`config.mk`:
```
export PLATFORM = ihp-sg13g2
export DESIGN_NAME = wb_rr_arbiter
export DESIGN_NICKNAME = d
export VERILOG_FILES = /design/src/rtl/wb_rr_arbiter.sv
export SDC_FILE = /design/constraint.sdc
export NUM_CORES = 1
export LEC_CHECK = 0
export CAP_MARGIN = 20
export CORE_ASPECT_RATIO = 0.9
export CORE_MARGIN = 24
export CORE_UTILIZATION = 30
export DETAILED_ROUTE_END_ITERATION = 8
export DONT_BUFFER_PORTS = 1
export SYNTH_ARGS = -nofsm -noshare
export SYNTH_HDL_FRONTEND = slang
export SYNTH_SLANG_ARGS = --single-unit
```
`constraint.sdc`:
```
create_clock -name wb_clk_i -period 1.35 [get_ports wb_clk_i]
set_input_delay 0.2025 -clock wb_clk_i [delete_from_list [all_inputs] [get_ports wb_clk_i]]
set_output_delay 0.2025 -clock wb_clk_i [all_outputs]
set_load 0.1 [all_outputs]
```
`src/rtl/wb_rr_arbiter.sv`:
```
// wb_rr_arbiter: N-master round-robin Wishbone B3 arbiter with burst-safe ownership.
// Define WB_ARB_TIMEOUT_EN to add the stalled-slave timeout (ERR state, m_err_o).
module wb_rr_arbiter #(
   parameter int NUM_MASTERS = 4,
   parameter int DATA_WIDTH  = 32,
   parameter int ADDR_WIDTH  = 26,
   parameter int TIMEOUT     = 255
) (
   input  logic                                  wb_clk_i,
   input  logic                                  wb_rst_i,
   input  logic [NUM_MASTERS-1:0]                m_cyc_i,
   input  logic [NUM_MASTERS-1:0]                m_stb_i,
   input  logic [NUM_MASTERS-1:0]                m_we_i,
   input  logic [NUM_MASTERS*ADDR_WIDTH-1:0]     m_addr_i,
   input  logic [NUM_MASTERS*DATA_WIDTH-1:0]     m_dat_i,
   input  logic [NUM_MASTERS*DATA_WIDTH/8-1:0]   m_sel_i,
   input  logic [NUM_MASTERS*3-1:0]              m_cti_i,
   output logic [DATA_WIDTH-1:0]                 m_dat_o,
   output logic [NUM_MASTERS-1:0]                m_ack_o,
   output logic [NUM_MASTERS-1:0]                m_err_o,
   output logic                                  s_cyc_o,
   output logic                                  s_stb_o,
   output logic                                  s_we_o,
   output logic [ADDR_WIDTH-1:0]                 s_addr_o,
   output logic [DATA_WIDTH-1:0]                 s_dat_o,
   output logic [DATA_WIDTH/8-1:0]               s_sel_o,
   output logic [2:0]                            s_cti_o,
   input  logic [DATA_WIDTH-1:0]                 s_dat_i,
   input  logic                                  s_ack_i,
   output logic [NUM_MASTERS-1:0]                grant_o
);
   localparam int IW = $clog2(NUM_MASTERS);
   localparam int SW = DATA_WIDTH / 8;
`ifdef WB_ARB_TIMEOUT_EN
   typedef enum logic [1:0] {IDLE, OWN, ERR} state_t;
`else
   typedef enum logic {IDLE, OWN} state_t;
`endif
   state_t                 state;
   logic [NUM_MASTERS-1:0] grant;
   logic [IW-1:0]          gidx, rr_ptr, win, k;
   logic                   own, timed_out;

   if (NUM_MASTERS < 2 || NUM_MASTERS > 16 || DATA_WIDTH % 8 != 0 || TIMEOUT < 1 || TIMEOUT > 65535) begin : g_bad_params
      $error("wb_rr_arbiter: parameter out of range");
   end

   // Scan downward so the last hit is the requester closest above rr_ptr.
   always_comb begin
      win = rr_ptr;
      k = '0;
      for (int i = NUM_MASTERS - 1; i >= 0; i--) begin
         k = IW'((int'(rr_ptr) + i) % NUM_MASTERS);
         if (m_cyc_i[k]) win = k;
      end
   end

   always_ff @(posedge wb_clk_i or posedge wb_rst_i)
      if (wb_rst_i) begin
         state  <= IDLE;
         grant  <= '0;
         gidx   <= '0;
         rr_ptr <= '0;
      end else
         case (state)
            IDLE:
               if (|m_cyc_i) begin
                  state  <= OWN;
                  grant  <= {{(NUM_MASTERS-1){1'b0}}, 1'b1} << win;
                  gidx   <= win;
                  rr_ptr <= (win == IW'(NUM_MASTERS - 1)) ? '0 : win + 1'b1;
               end
            OWN:
               if (!m_cyc_i[gidx]) begin
                  state <= IDLE;
                  grant <= '0;
               end else if (timed_out)
                  state <= state_t'(2);
            default: begin
               state <= IDLE;
               grant <= '0;
            end
         endcase

   assign own      = state == OWN;
   assign s_cyc_o  = own & m_cyc_i[gidx];
   assign s_stb_o  = own & m_cyc_i[gidx] & m_stb_i[gidx];
   assign s_we_o   = own & m_we_i[gidx];
   assign s_addr_o = own ? m_addr_i[gidx*ADDR_WIDTH +: ADDR_WIDTH] : '0;
   assign s_dat_o  = own ? m_dat_i[gidx*DATA_WIDTH +: DATA_WIDTH] : '0;
   assign s_sel_o  = own ? m_sel_i[gidx*SW +: SW] : '0;
   assign s_cti_o  = own ? m_cti_i[gidx*3 +: 3] : '0;
   assign m_dat_o  = s_dat_i;
   assign m_ack_o  = (s_ack_i & s_stb_o) ? grant : '0;
   assign grant_o  = grant;

`ifdef WB_ARB_TIMEOUT_EN
   localparam int CW = $clog2(TIMEOUT + 1);
   logic [CW-1:0] stall_cnt;

   // Counter is zero whenever we are not in OWN, so a fresh grant starts clean.
   always_ff @(posedge wb_clk_i or posedge wb_rst_i)
      if (wb_rst_i) stall_cnt <= '0;
      else stall_cnt <= (own && s_stb_o && !s_ack_i) ? stall_cnt + 1'b1 : '0;

   assign timed_out = stall_cnt == CW'(TIMEOUT);
   assign m_err_o   = (state == ERR) ? grant : '0;
`else
   assign timed_out = 1'b0;
   assign m_err_o   = '0;
`endif
endmodule
```
After elaboration in Yosys (flattened, before gate mapping)

Index checks and enable logic that the tools add are counted.

Flip-flop bits (word level): 9
Output and inout bits: 112
Word-level logic and storage cells: 61

Add/subtract/negate cells: 4
Multiply operators: 2
$lt $le $gt $ge: 5
Equal/unequal tests: 3
Shift-type cells: 5
Mux-type cells: 30
Bitwise gates (word level): 5
Reductions and logical operators: 3

Operators with widths:

| operator                                                    | count |
|---|---|
| indexed part select 128 x 8 -> 32 bit                       | 1 |
| indexed part select 104 x 8 -> 26 bit                       | 1 |
| 2-to-1 mux 32 bit                                           | 1 |
| 2-to-1 mux 26 bit                                           | 1 |
| 2-to-1 mux 4 bit                                            | 4 |
| indexed part select 16 x 5 -> 4 bit                         | 1 |
| less-than comparator 2 x 3 -> 1 bit (second input constant) | 5 |
| binary-select mux 1 bit (select 2 bit)                      | 7 |
| indexed part select 12 x 5 -> 3 bit                         | 1 |
| 2-to-1 mux 2 bit                                            | 5 |
| 2-to-1 mux 1 bit                                            | 9 |
| one-hot mux 4 bit (2 select lines)                          | 1 |
| multiplier 2 x 4 -> 6 bit (second input constant)           | 1 |
| adder 2 x 1 -> 2 bit (second input constant)                | 2 |
| adder 2 bit (second input constant)                         | 2 |
| AND 1 bit                                                   | 4 |
| multiplier 2 x 2 -> 4 bit (second input constant)           | 1 |
| != test 2 bit (second input constant)                       | 2 |
| AND reduction 2 bit                                         | 2 |
| OR reduction 4 bit                                          | 1 |
| left shift 1 x 2 -> 4 bit (first input constant)            | 1 |
| 2-to-1 mux 3 bit                                            | 1 |
| == test 2 bit (second input constant)                       | 1 |
| one-hot mux 1 bit (2 select lines)                          | 1 |
| NOT 1 bit                                                   | 1 |

Depth between registers and ports, before layout

Gate-level depths: netlist of run 1.

Depth in word-level cells: 10
Depth in mapped cells: 7

Least setup slack after synthesis of run 1

Ideal clock, no wire load.

Path kind: register -> output
From: register gidx[1]
To: output m_ack_o[0]
Arrival: 1.262 ns
Slack: -0.115 ns
Cell stages (with the launch flop): 6
Buffers on the path: 1
Path through: dfrbpq_1 > buf_8 > mux4_1 > and2_2 > and3_1 > and2_1

Longest elaborated chain between the ends: 6

Ends and longest elaborated chain:

| what                                   | RTL line | RTL |
|---|---|---|
| start: declaration                     | 41       | `logic [IW-1:0] gidx, rr_ptr, win, k;` |
| start signal: assignment               | 70       | `gidx <= win;` |
| binary-select mux 1 bit (select 2 bit) | n/a      |  |
| 2-to-1 mux 1 bit                       | n/a      |  |
| AND 1 bit                              | n/a      |  |
| net s_cyc_o                            | 21       | `output logic s_cyc_o,` |
| AND 1 bit                              | 87       | `assign s_stb_o = own & m_cyc_i[gidx] & m_stb_i[gidx];` |
| AND 1 bit                              | 94       | `assign m_ack_o = (s_ack_i & s_stb_o) ? grant : '0;` |
| 2-to-1 mux 4 bit                       | 94       |  |
| end: declaration                       | 19       | `output logic [NUM_MASTERS-1:0] m_ack_o,` |

The timed path passes the listed nets, and every way through them passes these cells. The select of a mux whose other input is x is not followed.

Worst setup path in the final report of run 1

From: register gidx[0]
To: output m_ack_o[3]

Longest elaborated chain between the ends: 6

Ends and longest elaborated chain:

| what                                   | RTL line |
|---|---|
| binary-select mux 1 bit (select 2 bit) | 87 |
| 2-to-1 mux 1 bit (not written as such) | 87 |
| AND 1 bit                              | 87 |
| AND 1 bit *                            | 87 |
| AND 1 bit *                            | 94 |
| 2-to-1 mux 4 bit *                     | 94 |

Every way passes the cells marked *; elsewhere a longest branch is shown, timed or not. The select of a mux whose other input is x is not followed.

==> summary.md, run 1 <==
| Metric | Value |
|---|---|
| Clock power frac | about 1.2% |
| Critical Path RT | about 1.2 ns |
| CP Capture Type | output port |
| Netlist cell types | 27 |
| Pins over their fanout limit | 0 |
| Die Y | 167.8 um |
| Pwr dens | 1744 nW/um2 |
| Launch point of the worst reg-to-reg path | rr_ptr[1] |
| Storage element area | roughly 440 um2 |
| Initial Util | 30.71% |
| Pleak | about 620 nW |
| Setup violators final | 2 |
| ANT nets after route | 0 |
| Core Util, Final | between 40% and 50% |
| Cell count after synthesis | between 200 and 300 |
| Status | finished with violations |
| Clock tree from TritonCTS | built |
| Rel. slew slack | roughly 80% |
| Clk sinks | 9 |
| Max cap viols | 0 |
| Flops & latches, synth | 9 |
| Synth Warn # | 1 |
| Worst hold slack | approximately 0.24 ns |
| Final nets | around 640 |
| Max Fanout on Critical Path | 6 |
| Sequential fraction of the synthesis area | a little under a tenth |
| Vias | ~2500 |
| DR WL/cell | roughly 67 um |
| Syn Area/Cell | around 18 um2 |
| Hold Crit Depth | 3 |
| Synth area leaders | mux4_1 54%, and2_1 14%, dfrbpq_1 9.2%, buf_1 7.0%, buf_8 3.9% |
| Via count of the first global-routing pass | ~2600 |
| Multi-input logic area | between 3000 and 4000 um2 |
| Gate power share | between 90% and 100% |
| DRC | 0 |
| Largest net degree at the start of global routing | 9 |
| IO Pins | approximately 420 |
| Total wire length | between 20000 and 25000 um |
| Top-area cell type share of the netlist area | between 50% and 60% |
| RSZ-0062 raised after global routing | yes |
| R2R Setup Slk | around 0.15 ns |
| Tmin final | around 1.4 ns |
| Fmax | roughly 740 MHz |
| Critical Path Start Type | flop |
| Initial antenna violation count | 0 |
| Sequential power share | between 4 and 5% |
| VDD IR-drop max | between 20 and 25 mV |
| Global-route wire length before repair | ~29000 um |
| I/O Buffers | 0 |
| Ant. Diodes | 0 |
| H-tree depth | 1 |
| Cell Area, Synth | 4785 um2 |
| Core Rows | 31 |
| Sw frac | ~51% |
| Via density | about 7.3 |
| Clock latency on the worst-skew pair | between 0.15 and 0.2 ns |
| Metal3 GRT Util | ~15% |
| CTS clock-pin slew for the worst setup and hold paths | 0.04 ns |
| Area Overhead vs Synth | 48.39% |
| Grt ovf | 0 |
| Arr. time, crit path | around 1.2 ns |
| Metal2 usage | about 22% |
| Die Area | approximately 30000 um2 |
| Yosys top cell by area | mux4_1 |
| First-pass iteration count of the detailed router | 4 |
| Slew Viols, Final | 0 |
| Share of layout cells above drive strength 1 | 34.52% |
| Fillers | about 900 |
| Worst-case clock skew | 0.003884 ns |
| Hold Path Origin | m_cyc_i[3] |
| Gpl congestion | about 0.75 |
| RR Endpoint | rr_ptr[1] |
| Hold Path End | rr_ptr[1] |
| Cell Int Power | 6.032 mW |
| Slew @ Worst Pin | 0.4397 ns |
| Final worst slack | -0.001874 ns |
| Final critical-path share of the clock period | 100.1% |
| Placed Area | between 6000 and 7000 um2 |
| Post-DP HPWL | between 20000 and 25000 um |
| CTS Buf Count | 3 |
| Hold crit path type | primary input to flop |
| DRT iter0 DRCs | 113 |
| Num tapcells | 0 |
| Worst R2R Path Depth | 5 |
| GRT Max-Usage Layer | Metal2 |
| Cts hold-fix bufs | 0 |
| Net switching power figure | 6.349 mW |
| CTS Buffer Depth | 2 |
| CTS root buffer | buf_4 |
| Die span in x | between 150 and 200 um |
| Final Hold Fails | 0 |
| Total power | ~12 mW |
| TNS Setup | -0.003227 ns |
| Main flop type after synthesis | dfrbpq_1 |
| Violated checks | negative setup slack |
| Design Area, Final | 7100 um2 |
| Critical path class | flop to output port |
| Core area | ~16000 um2 |
| All-Layer GR Usage | under 10% |
| Metal4 GRT Util | less than 1% |
-- how the worst max path moves through the flow --
stage / start / endpoint / slack [ns] / cells past startpoint
after floorplan: gidx[1] / m_ack_o[0] / 0.0005 / 5
after global placement: gidx[0] / s_addr_o[4] / 0.09 / 6
after detailed placement: gidx[0] / s_addr_o[6] / 0.06 / 6
after CTS: gidx[0] / m_ack_o[0] / -0.02 / 6
after global routing: gidx[0] / m_ack_o[0] / -0.06 / 6
final: gidx[0] / m_ack_o[3] / -0.002 / 6
-- metrics by stage --
step                cells  setup WS (ns)
finish                336      -0.001874
global route          336       -0.05689
CTS                   329       -0.02074
detailed placement    314        0.05830
global placement      314        0.08739
floorplan             266      0.0005225
-- cells in the mapped netlist, types with 4 or more instances --
master	instances
buf_8	8
dfrbpq_1	9
and2_1	72
a21oi_1	4
nand3_1	5
inv_1	4
nand2b_1	10
buf_2	8
mux4_1	68
buf_1	46
-- kinds of logic after synthesis --
group                  after synthesis  share of synthesized area, %
and+or+nand+nor                    103                         19.61
muxes                               69                         54.53
buffers and inverters               69                         13.80
AOI/OAI and AO/OA                   12                         2.692
DFF                                  9                         9.215
other                                1                        0.1517
-- final cells by class --
class | count | area share (%)
sequential | 9 | 6.261
tie | 4 | 0.4089
inverter | 4 | 0.3067
timing repair buffer | 131 | 40.38
clock buffer | 3 | 0.6133
multi-input combinational | 184 | 51.96
clock inverter | 1 | 0.07667
-- routing by layer --
layer	routed length (um)	vias up
Metal1	-	1186
Metal2	11920	1211
Metal3	10280	56
Metal4	249	0
Metal5	0	-
-- worst max-delay path: stages (launching register included) --
cell and delay (ns):
dfrbpq_2 0.20, buf_8 0.09, buf_8 0.07, mux4_1 0.21, and3_2 0.17, and2_2 0.14, buf_16 0.09
-- sequential cells by signal, indices dropped and copies added (netlist names) --
register,count
grant_o,4
gidx,2
rr_ptr,2
own,1
-- power by group through the flow --
stage | Combinational (mW) | Sequential [mW] | Clock, mW
after floorplan | 7.60 | 0.716 | 0
after global placement | 11.0 | 0.604 | 0
after detailed placement | 11.0 | 0.608 | 0
after CTS | 11.3 | 0.611 | 0.154
after global routing | 12.0 | 0.621 | 0.164
final | 11.6 | 0.606 | 0.147
-- placed cells by master, fill, tap and decap left out, types with 2 or more instances in the layout --
cell	synthesis	final
a21oi_1	4	4
buf_4	3	4
inv_1	4	5
buf_2	8	8
and2_1	72	65
nand3_1	5	5
mux4_1	68	68
and2_2	1	8
buf_8	8	74
nand2_1	2	2
dfrbpq_2	0	2
tielo	1	4
a21o_1	2	2
buf_16	0	18
dfrbpq_1	9	7
or2_1	3	3
nor2_1	3	3
buf_1	46	30
nand2b_1	10	10
o21ai_1	3	3
nor3_1	3	3
-- timing repair --
| action | 4_1_cts | 5_1_grt |
|---|---|---|
| resized for setup | 11 | 13 |
| setup endpoints to repair | 46 | 45 |
| setup buffers | 11 | 8 |
| gates cloned | 0 | 0 |
| pin swaps | 4 | 1 |
(Power assumes the default switching activity.)
==> run 2: changes to the inputs <==
Settings changed: CORE_MARGIN 24 to 25, PLACE_DENSITY_LB_ADDON set to 0.12.
==> run 2 against run 1 <==
  * The flow still finishes with violations (negative setup slack)
  * Via count down 2.8%
  * Sequential share of layout area about the same
  * Clock power about the same
  * Setup slack worse by 0.050 ns
  * Fmax down 3.5%
  * Global-route usage down 0.84 points
  * Combinational power about the same
  * Clock skew down 0.0014 ns
  * Critical path depth up 2
  * Count of clock-buffer cells in the layout unchanged
  * Largest cell class unchanged
==> summary.md, run 2 (same netlist as run 1, synthesis figures left out) <==
| Metric | Value |
|---|---|
| Status | finished with violations (unchanged) |
| Violated checks | negative setup slack (unchanged) |
| Metal2 wire length | 11780 um (was 11920 um) |
| Largest net degree at the start of global routing | 9 (unchanged) |
| CTS Buffer Depth | 2 (unchanged) |
| Core Rows | 31 (unchanged) |
| Clock latency on the worst-skew pair | 0.17 ns (about the same) |
| CTS Buf Count | 3 (unchanged) |
| All-Layer GR Usage | 8.347% (was 9.186%) |
| Worst hold slack | 0.2474 ns (was 0.2386 ns) |
| Area Overhead vs Synth | 49.45% (was 48.39%) |
| Fmax | 713.5 MHz (was 739.7 MHz) |
| Post-DP HPWL | 19050 um (was 20440 um) |
| DRT iter0 DRCs | 114 (was 113) |
| RSZ-0062 raised after global routing | yes (unchanged) |
| Critical Path Start Type | flop (unchanged) |
| Launch point of the worst reg-to-reg path | gidx[0] (was rr_ptr[1]) |
| Initial antenna violation count | 0 (unchanged) |
| Multi-input logic area | 3685 um2 (was 3689 um2) |
| Hold crit path type | primary input to flop (unchanged) |
| Die Area | 31090 um2 (was 30390 um2) |
| Final nets | 644 (unchanged) |
| Metal4 routed WL | 99 um (was 249 um) |
| Commonest non-fill, non-tap cell in the layout | buf_8 (unchanged) |
| Num tapcells | 0 (unchanged) |
| CTS root buffer | buf_4 (unchanged) |
| ANT nets after route | 0 (unchanged) |
| Critical path class | flop to output port (unchanged) |
| Hold Path Origin | m_cyc_i[3] (unchanged) |
| CTS clock-pin slew for the worst setup and hold paths | 0.04 ns (about the same) |
| Via density | 7.098 (was 7.301) |
| Worst R2R Path Depth | 6 (was 5) |
| Initial Util | 30.82% (was 30.71%) |
| Clk sinks | 9 (unchanged) |
| IO Pins | 419 (unchanged) |
| Total power | 12.44 mW (was 12.38 mW) |
| Wire length on Metal3 | 9282 um (was 10280 um) |
| VDD IR-drop max | 18.74 mV (was 24.70 mV) |
| Arr. time, crit path | 1.20 ns (was 1.15 ns) |
| Critical path origin | gidx[0] (unchanged) |
| Max Fanout on Critical Path | 8 (was 6) |
| Final critical-path share of the clock period | 103.8% (was 100.1%) |
| Pwr dens | 1739 nW/um2 (was 1744 nW/um2) |
| Vias | 2385 (was 2453) |
| Die Y | 169.8 um (was 167.8 um) |
| Max cap viols | 0 (unchanged) |
| Global-route wire length before repair | 27130 um (was 29120 um) |
| Core area | 15520 um2 (was 15580 um2) |
| Fillers | 888 (was 883) |
| First-pass iteration count of the detailed router | 4 (unchanged) |
| DR WL/cell | 62.99 um (was 66.81 um) |
| Ant. Diodes | 0 (unchanged) |
| Critical Path RT | 1.15 ns (about the same) |
| Gpl congestion | 0.6910 (was 0.7499) |
| Final worst slack | -0.05149 ns (was -0.001874 ns) |
| Share of layout cells above drive strength 1 | 34.82% (was 34.52%) |
| Slew @ Worst Pin | 0.4284 ns (was 0.4397 ns) |
| Setup violators final | 22 (was 2) |
| Storage element area | 444.5 um2 (unchanged) |
| Pins over their fanout limit | 0 (unchanged) |
| Core Util, Final | 46.06% (was 45.57%) |
| Die span in x | 183.1 um (was 181.1 um) |
| Hold Crit Depth | 3 (unchanged) |
| Tmin final | 1.401 ns (was 1.352 ns) |
| CP Capture Type | output port (unchanged) |
| Slew Viols, Final | 0 (unchanged) |
| Final Hold Fails | 0 (unchanged) |
| Grt ovf | 0 (unchanged) |
| Pleak | 615.0 nW (was 624.3 nW) |
| I/O Buffers | 0 (unchanged) |
| Clock tree from TritonCTS | built (unchanged) |
| Worst-case clock skew | 0.002452 ns (was 0.003884 ns) |
| Via count of the first global-routing pass | 2536 (was 2572) |
| H-tree depth | 1 (unchanged) |
| Most frequent cells in the layout | 77 x buf_8, 68 x mux4_1, 67 x and2_1, 27 x buf_1, 18 x buf_16 (was 74 x buf_8, 68 x mux4_1, 65 x and2_1, 30 x buf_1, 18 x buf_16) |
| Total wire length | 21160 um (was 22450 um) |
| Rel. slew slack | 82.92% (was 82.46%) |
| DRC | 0 (unchanged) |
| Largest register FFs | 4 (unchanged) |
==> run 2: timing repair <==
item / 4_1_cts / 5_1_grt
gates resized for setup: 16 / 10
pin swaps: 2 / 1
hold endpoints to repair: 0 / 0
setup buffers: 9 / 9
cloned: 0 / 0
hold buffers: 0 / 0
endpoints found under the setup margin: 57 / 60
==> run 2: stage by stage <==
step	TNS, ns	setup WS, ns	cell area [um2]	instances
final	-0.7054	-0.05149	7151	336
after detailed placement	-0.3569	-0.06298	6623	314
after floorplan	0	0.0005225	4814	266
after global routing	-2.380	-0.09649	7151	336
after CTS	-0.6918	-0.06503	6944	327
after global placement	-0.1679	-0.02716	6623	314
==> run 2: layout make-up <==
class	instances	area share (%)
clock buffers	3	0.6090
clock inverters	1	0.07612
inverters	4	0.3045
multi-input cells	184	51.54
flip-flops and latches	9	6.217
tie cells	4	0.4060
repair buffers	131	40.85
==> run 2: path summary, 6_finish.rpt <==
kind / endpoint / slack, ns
worst max register to register: own / 0.23
worst min-delay path: rr_ptr[1] / 0.25
max in group asynchronous: grant_o[1] / 0.84
worst max-delay path: s_addr_o[15] / -0.05
min in group asynchronous: gidx[0] / 0.26
worst min register to register: grant_o[1] / 0.32
==> run 2: critical path, cell delays in order, from the launching register on <==
cell and delay (ns):
dfrbpq_2 0.22, buf_16 0.09, buf_16 0.07, buf_16 0.07, buf_16 0.07, buf_16 0.08, mux4_1 0.21, and2_1 0.11
buf_8 0.11
==> run 2: power breakdown <==
group,switching [mW],internal (mW)
logic,6.19,5.46
registers,0.0993,0.534
clock network,0.0653,0.0837
total,6.35,6.08
==> run 2: routing by layer <==
metal   vias to the layer above  global-route usage, %  part of all wire (%)
Metal2                     1176                  20.85                    56
Metal1                     1175                      -                     -
Metal4                        2                 0.1162                  0.47
Metal3                       32                  13.30                    44
Metal5                        -                      0                 0.028
==> run 3: changes to the inputs <==
Settings changed: CTS_BUF_LIST set to sg13g2_buf_16.
Clock period 1.35 ns to 1.2 ns, I/O delays scaled along.
==> run 3 against run 2 <==
  * The flow still finishes with violations (negative setup slack)
  * Count of clock-buffer cells in the layout unchanged
  * Non-clock buffer count shrank 3
  * Register-to-register slack got worse by 0.08 ns
  * Flip-flop and latch count did not move
  * Clock power rose to 3.2 times the previous value
  * Final cell count shrank 0.89%
  * Combinational power rose by 19%
  * Via count down 0.34%
  * Highest routed layer is now Metal4
==> summary.md, run 3 (same netlist as run 1, synthesis figures left out) <==
| Metric | Value |
|---|---|
| Worst-case clock skew | 0.0007181 ns (was 0.002452 ns) |
| DR WL/cell | 67.05 um (was 62.99 um) |
| Cts hold-fix bufs | 0 (unchanged) |
| Multi-input logic area | 3725 um2 (was 3685 um2) |
| Post-DP HPWL | 20370 um (was 19050 um) |
| ANT nets after route | 0 (unchanged) |
| CTS root buffer | buf_16 (was buf_4) |
| Final critical-path share of the clock period | 103.2% |
| Grt ovf | 0 (unchanged) |
| Slew @ Worst Pin | 0.4331 ns (was 0.4284 ns) |
| Critical path origin | gidx[0] (unchanged) |
| Initial antenna violation count | 0 (unchanged) |
| Share of layout cells above drive strength 1 | 43.84% (was 34.82%) |
| Setup violators final | 20 (was 22) |
| Critical Path Start Type | flop (unchanged) |
| CP Capture Type | output port (unchanged) |
| Largest net degree at the start of global routing | 9 (unchanged) |
| Initial Util | 30.82% (unchanged) |
| Pleak | 603.7 nW (was 615.0 nW) |
| All-Layer GR Usage | 8.875% (was 8.347%) |
| DRT iter0 DRCs | 148 (was 114) |
| Commonest non-fill, non-tap cell in the layout | mux4_1 (was buf_8) |
| Tmin final | around 1.2 ns |
| Violated checks | negative setup slack (unchanged) |
| Die span in x | 183.1 um (unchanged) |
| Via density | 7.138 (was 7.098) |
| Rel. slew slack | 82.73% (was 82.92%) |
| RSZ-0062 raised after global routing | yes (unchanged) |
| Total wire length | 22330 um (was 21160 um) |
| R2R Setup Slk | 0.15 ns (was 0.23 ns) |
| Fillers | 856 (was 888) |
| Worst R2R Path Depth | 6 (unchanged) |
| Arr. time, crit path | 1.06 ns (was 1.20 ns) |
| Hold crit path type | primary input to flop (unchanged) |
| CTS clock-pin slew for the worst setup and hold paths | 0.02 ns (was 0.04 ns) |
| I/O Buffers | 0 (unchanged) |
| Area Overhead vs Synth | 58.59% (was 49.45%) |
| Core area | 15520 um2 (unchanged) |
| Clk sinks | 9 (unchanged) |
| Global-route wire length before repair | 28810 um (was 27130 um) |
| Via count of the first global-routing pass | 2638 (was 2536) |
| First-pass iteration count of the detailed router | 4 (unchanged) |
| Crit path cell chain | buf_16, mux4_1, and3_2, and2_2, buf_16 (was buf_16, buf_16, buf_16, buf_16, buf_16, mux4_1, and2_1, buf_8) |
| Launch point of the worst reg-to-reg path | rr_ptr[1] (was gidx[0]) |
| Status | finished with violations (unchanged) |
| Crit-path slowest cell | mux4_1 (was dfrbpq_2) |
| Pwr dens | 1980 nW/um2 (was 1739 nW/um2) |
| Final worst slack | -0.03882 ns (was -0.05149 ns) |
| Most frequent cells in the layout | 68 x mux4_1, 60 x buf_8, 45 x and2_1, 36 x buf_16, 28 x and2_2 (was 77 x buf_8, 68 x mux4_1, 67 x and2_1, 27 x buf_1, 18 x buf_16) |
| Final Hold Fails | 0 (unchanged) |
| Max cap viols | 0 (unchanged) |
| Die Area | 31090 um2 (unchanged) |
| Critical path class | flop to output port (unchanged) |
| Max Fanout on Critical Path | 5 (was 8) |
| Total power | 15.02 mW (was 12.44 mW) |
| CTS Buf Count | 3 (unchanged) |
| Slew Viols, Final | 0 (unchanged) |
| Fmax | 807.2 MHz |
| Final nets | 641 (was 644) |
| RR Endpoint | rr_ptr[1] (was own) |
| Cell mode on critical path | buf_16 (unchanged) |
| Worst path max stage delay | 0.23 ns (was 0.22 ns) |
| Vias | 2377 (was 2385) |
| Worst setup endpoint | m_ack_o[3] (was s_addr_o[15]) |
| CTS Buffer Depth | 2 (unchanged) |
| Storage element area | 444.5 um2 (unchanged) |
| H-tree depth | 1 (unchanged) |
| Pins over their fanout limit | 0 (unchanged) |
| Core Rows | 31 (unchanged) |
| Clock tree from TritonCTS | built (unchanged) |
| Largest register FFs | 4 (unchanged) |
| Ant. Diodes | 0 (unchanged) |
| Critical Path RT | 1.02 ns (was 1.15 ns) |
| Clock latency on the worst-skew pair | 0.12 ns (was 0.17 ns) |
| Num tapcells | 0 (unchanged) |
| Setup WS pre-CTS | -0.03373 ns (was -0.06298 ns) |
| Core Util, Final | 48.88% (was 46.06%) |
| Die Y | 169.8 um (unchanged) |
| VDD IR-drop max | 58.24 mV (was 18.74 mV) |
| Gpl congestion | 0.6867 (was 0.6910) |
| IO Pins | 419 (unchanged) |
| DRC | 0 (unchanged) |
-- run 3: changes by cell type in the layout (fill, tap and decap cells not counted) --
cell	delta
and2_1	-22
and2_2	+22
buf_1	-10
buf_16	+18
buf_2	+6
buf_8	-17
-- run 3: timing repair --
item	in CTS	in global routing
endpoints found under the setup margin	66	68
setup buffers	8	2
hold endpoints to repair	0	0
pin swaps	5	4
gates resized for setup	18	14
-- run 3: critical path: cells and delay by family, from the launching register on --
kind / cells / cell delay, ns
and+or+nand+nor: 2 / 0.32
muxes: 1 / 0.23
buffers and inverters: 2 / 0.18
DFF: 1 / 0.21
-- run 3: where the power goes --
part           switching (mW)  internal, mW  total (mW)
registers              0.0830         0.602       0.685
clock network           0.115         0.366       0.481
logic                    7.15          6.71        13.9
total                    7.35          7.68        15.0
-- run 3: per-stage QoR --
stage,cells,area [um2],TNS [ns],hold slack [ns]
after global placement,319,7042,-0.03999,0.2898
final,333,7588,-0.3678,0.2796
after global routing,333,7588,-2.403,0.2989
after CTS,331,7443,-0.7581,0.2764
after detailed placement,319,7042,-0.1493,0.2982
after floorplan,266,4852,-0.4775,0.2973
-- run 3: area by class of cell --
class	count	area share, %
flip-flops and latches	9	5.858
repair buffers	128	42.52
clock inverters	1	0.07174
multi-input cells	184	49.09
tie cells	4	0.3826
clock buffers	3	1.793
inverters	4	0.2869
-- run 3: worst min-delay path by stage --
stage	slack, ns	cells after the start	endpoint	start
after global routing	0.30	3	rr_ptr[1]	m_cyc_i[3]
after floorplan	0.30	2	rr_ptr[0]	rr_ptr[0]
after CTS	0.28	3	rr_ptr[1]	m_cyc_i[3]
after global placement	0.29	2	grant_o[1]	grant_o[1]
after detailed placement	0.30	2	grant_o[1]	grant_o[1]
final	0.28	3	rr_ptr[1]	m_cyc_i[3]
-- run 3: layer usage --
layer | track usage (%) | wire [um] | part of all wire [%]
Metal2 | 22.81 | 12980 | 58
Metal5 | 0 | 0 | 0
Metal3 | 13.62 | 9221 | 41
Metal4 | 0.1598 | 121 | 0.54
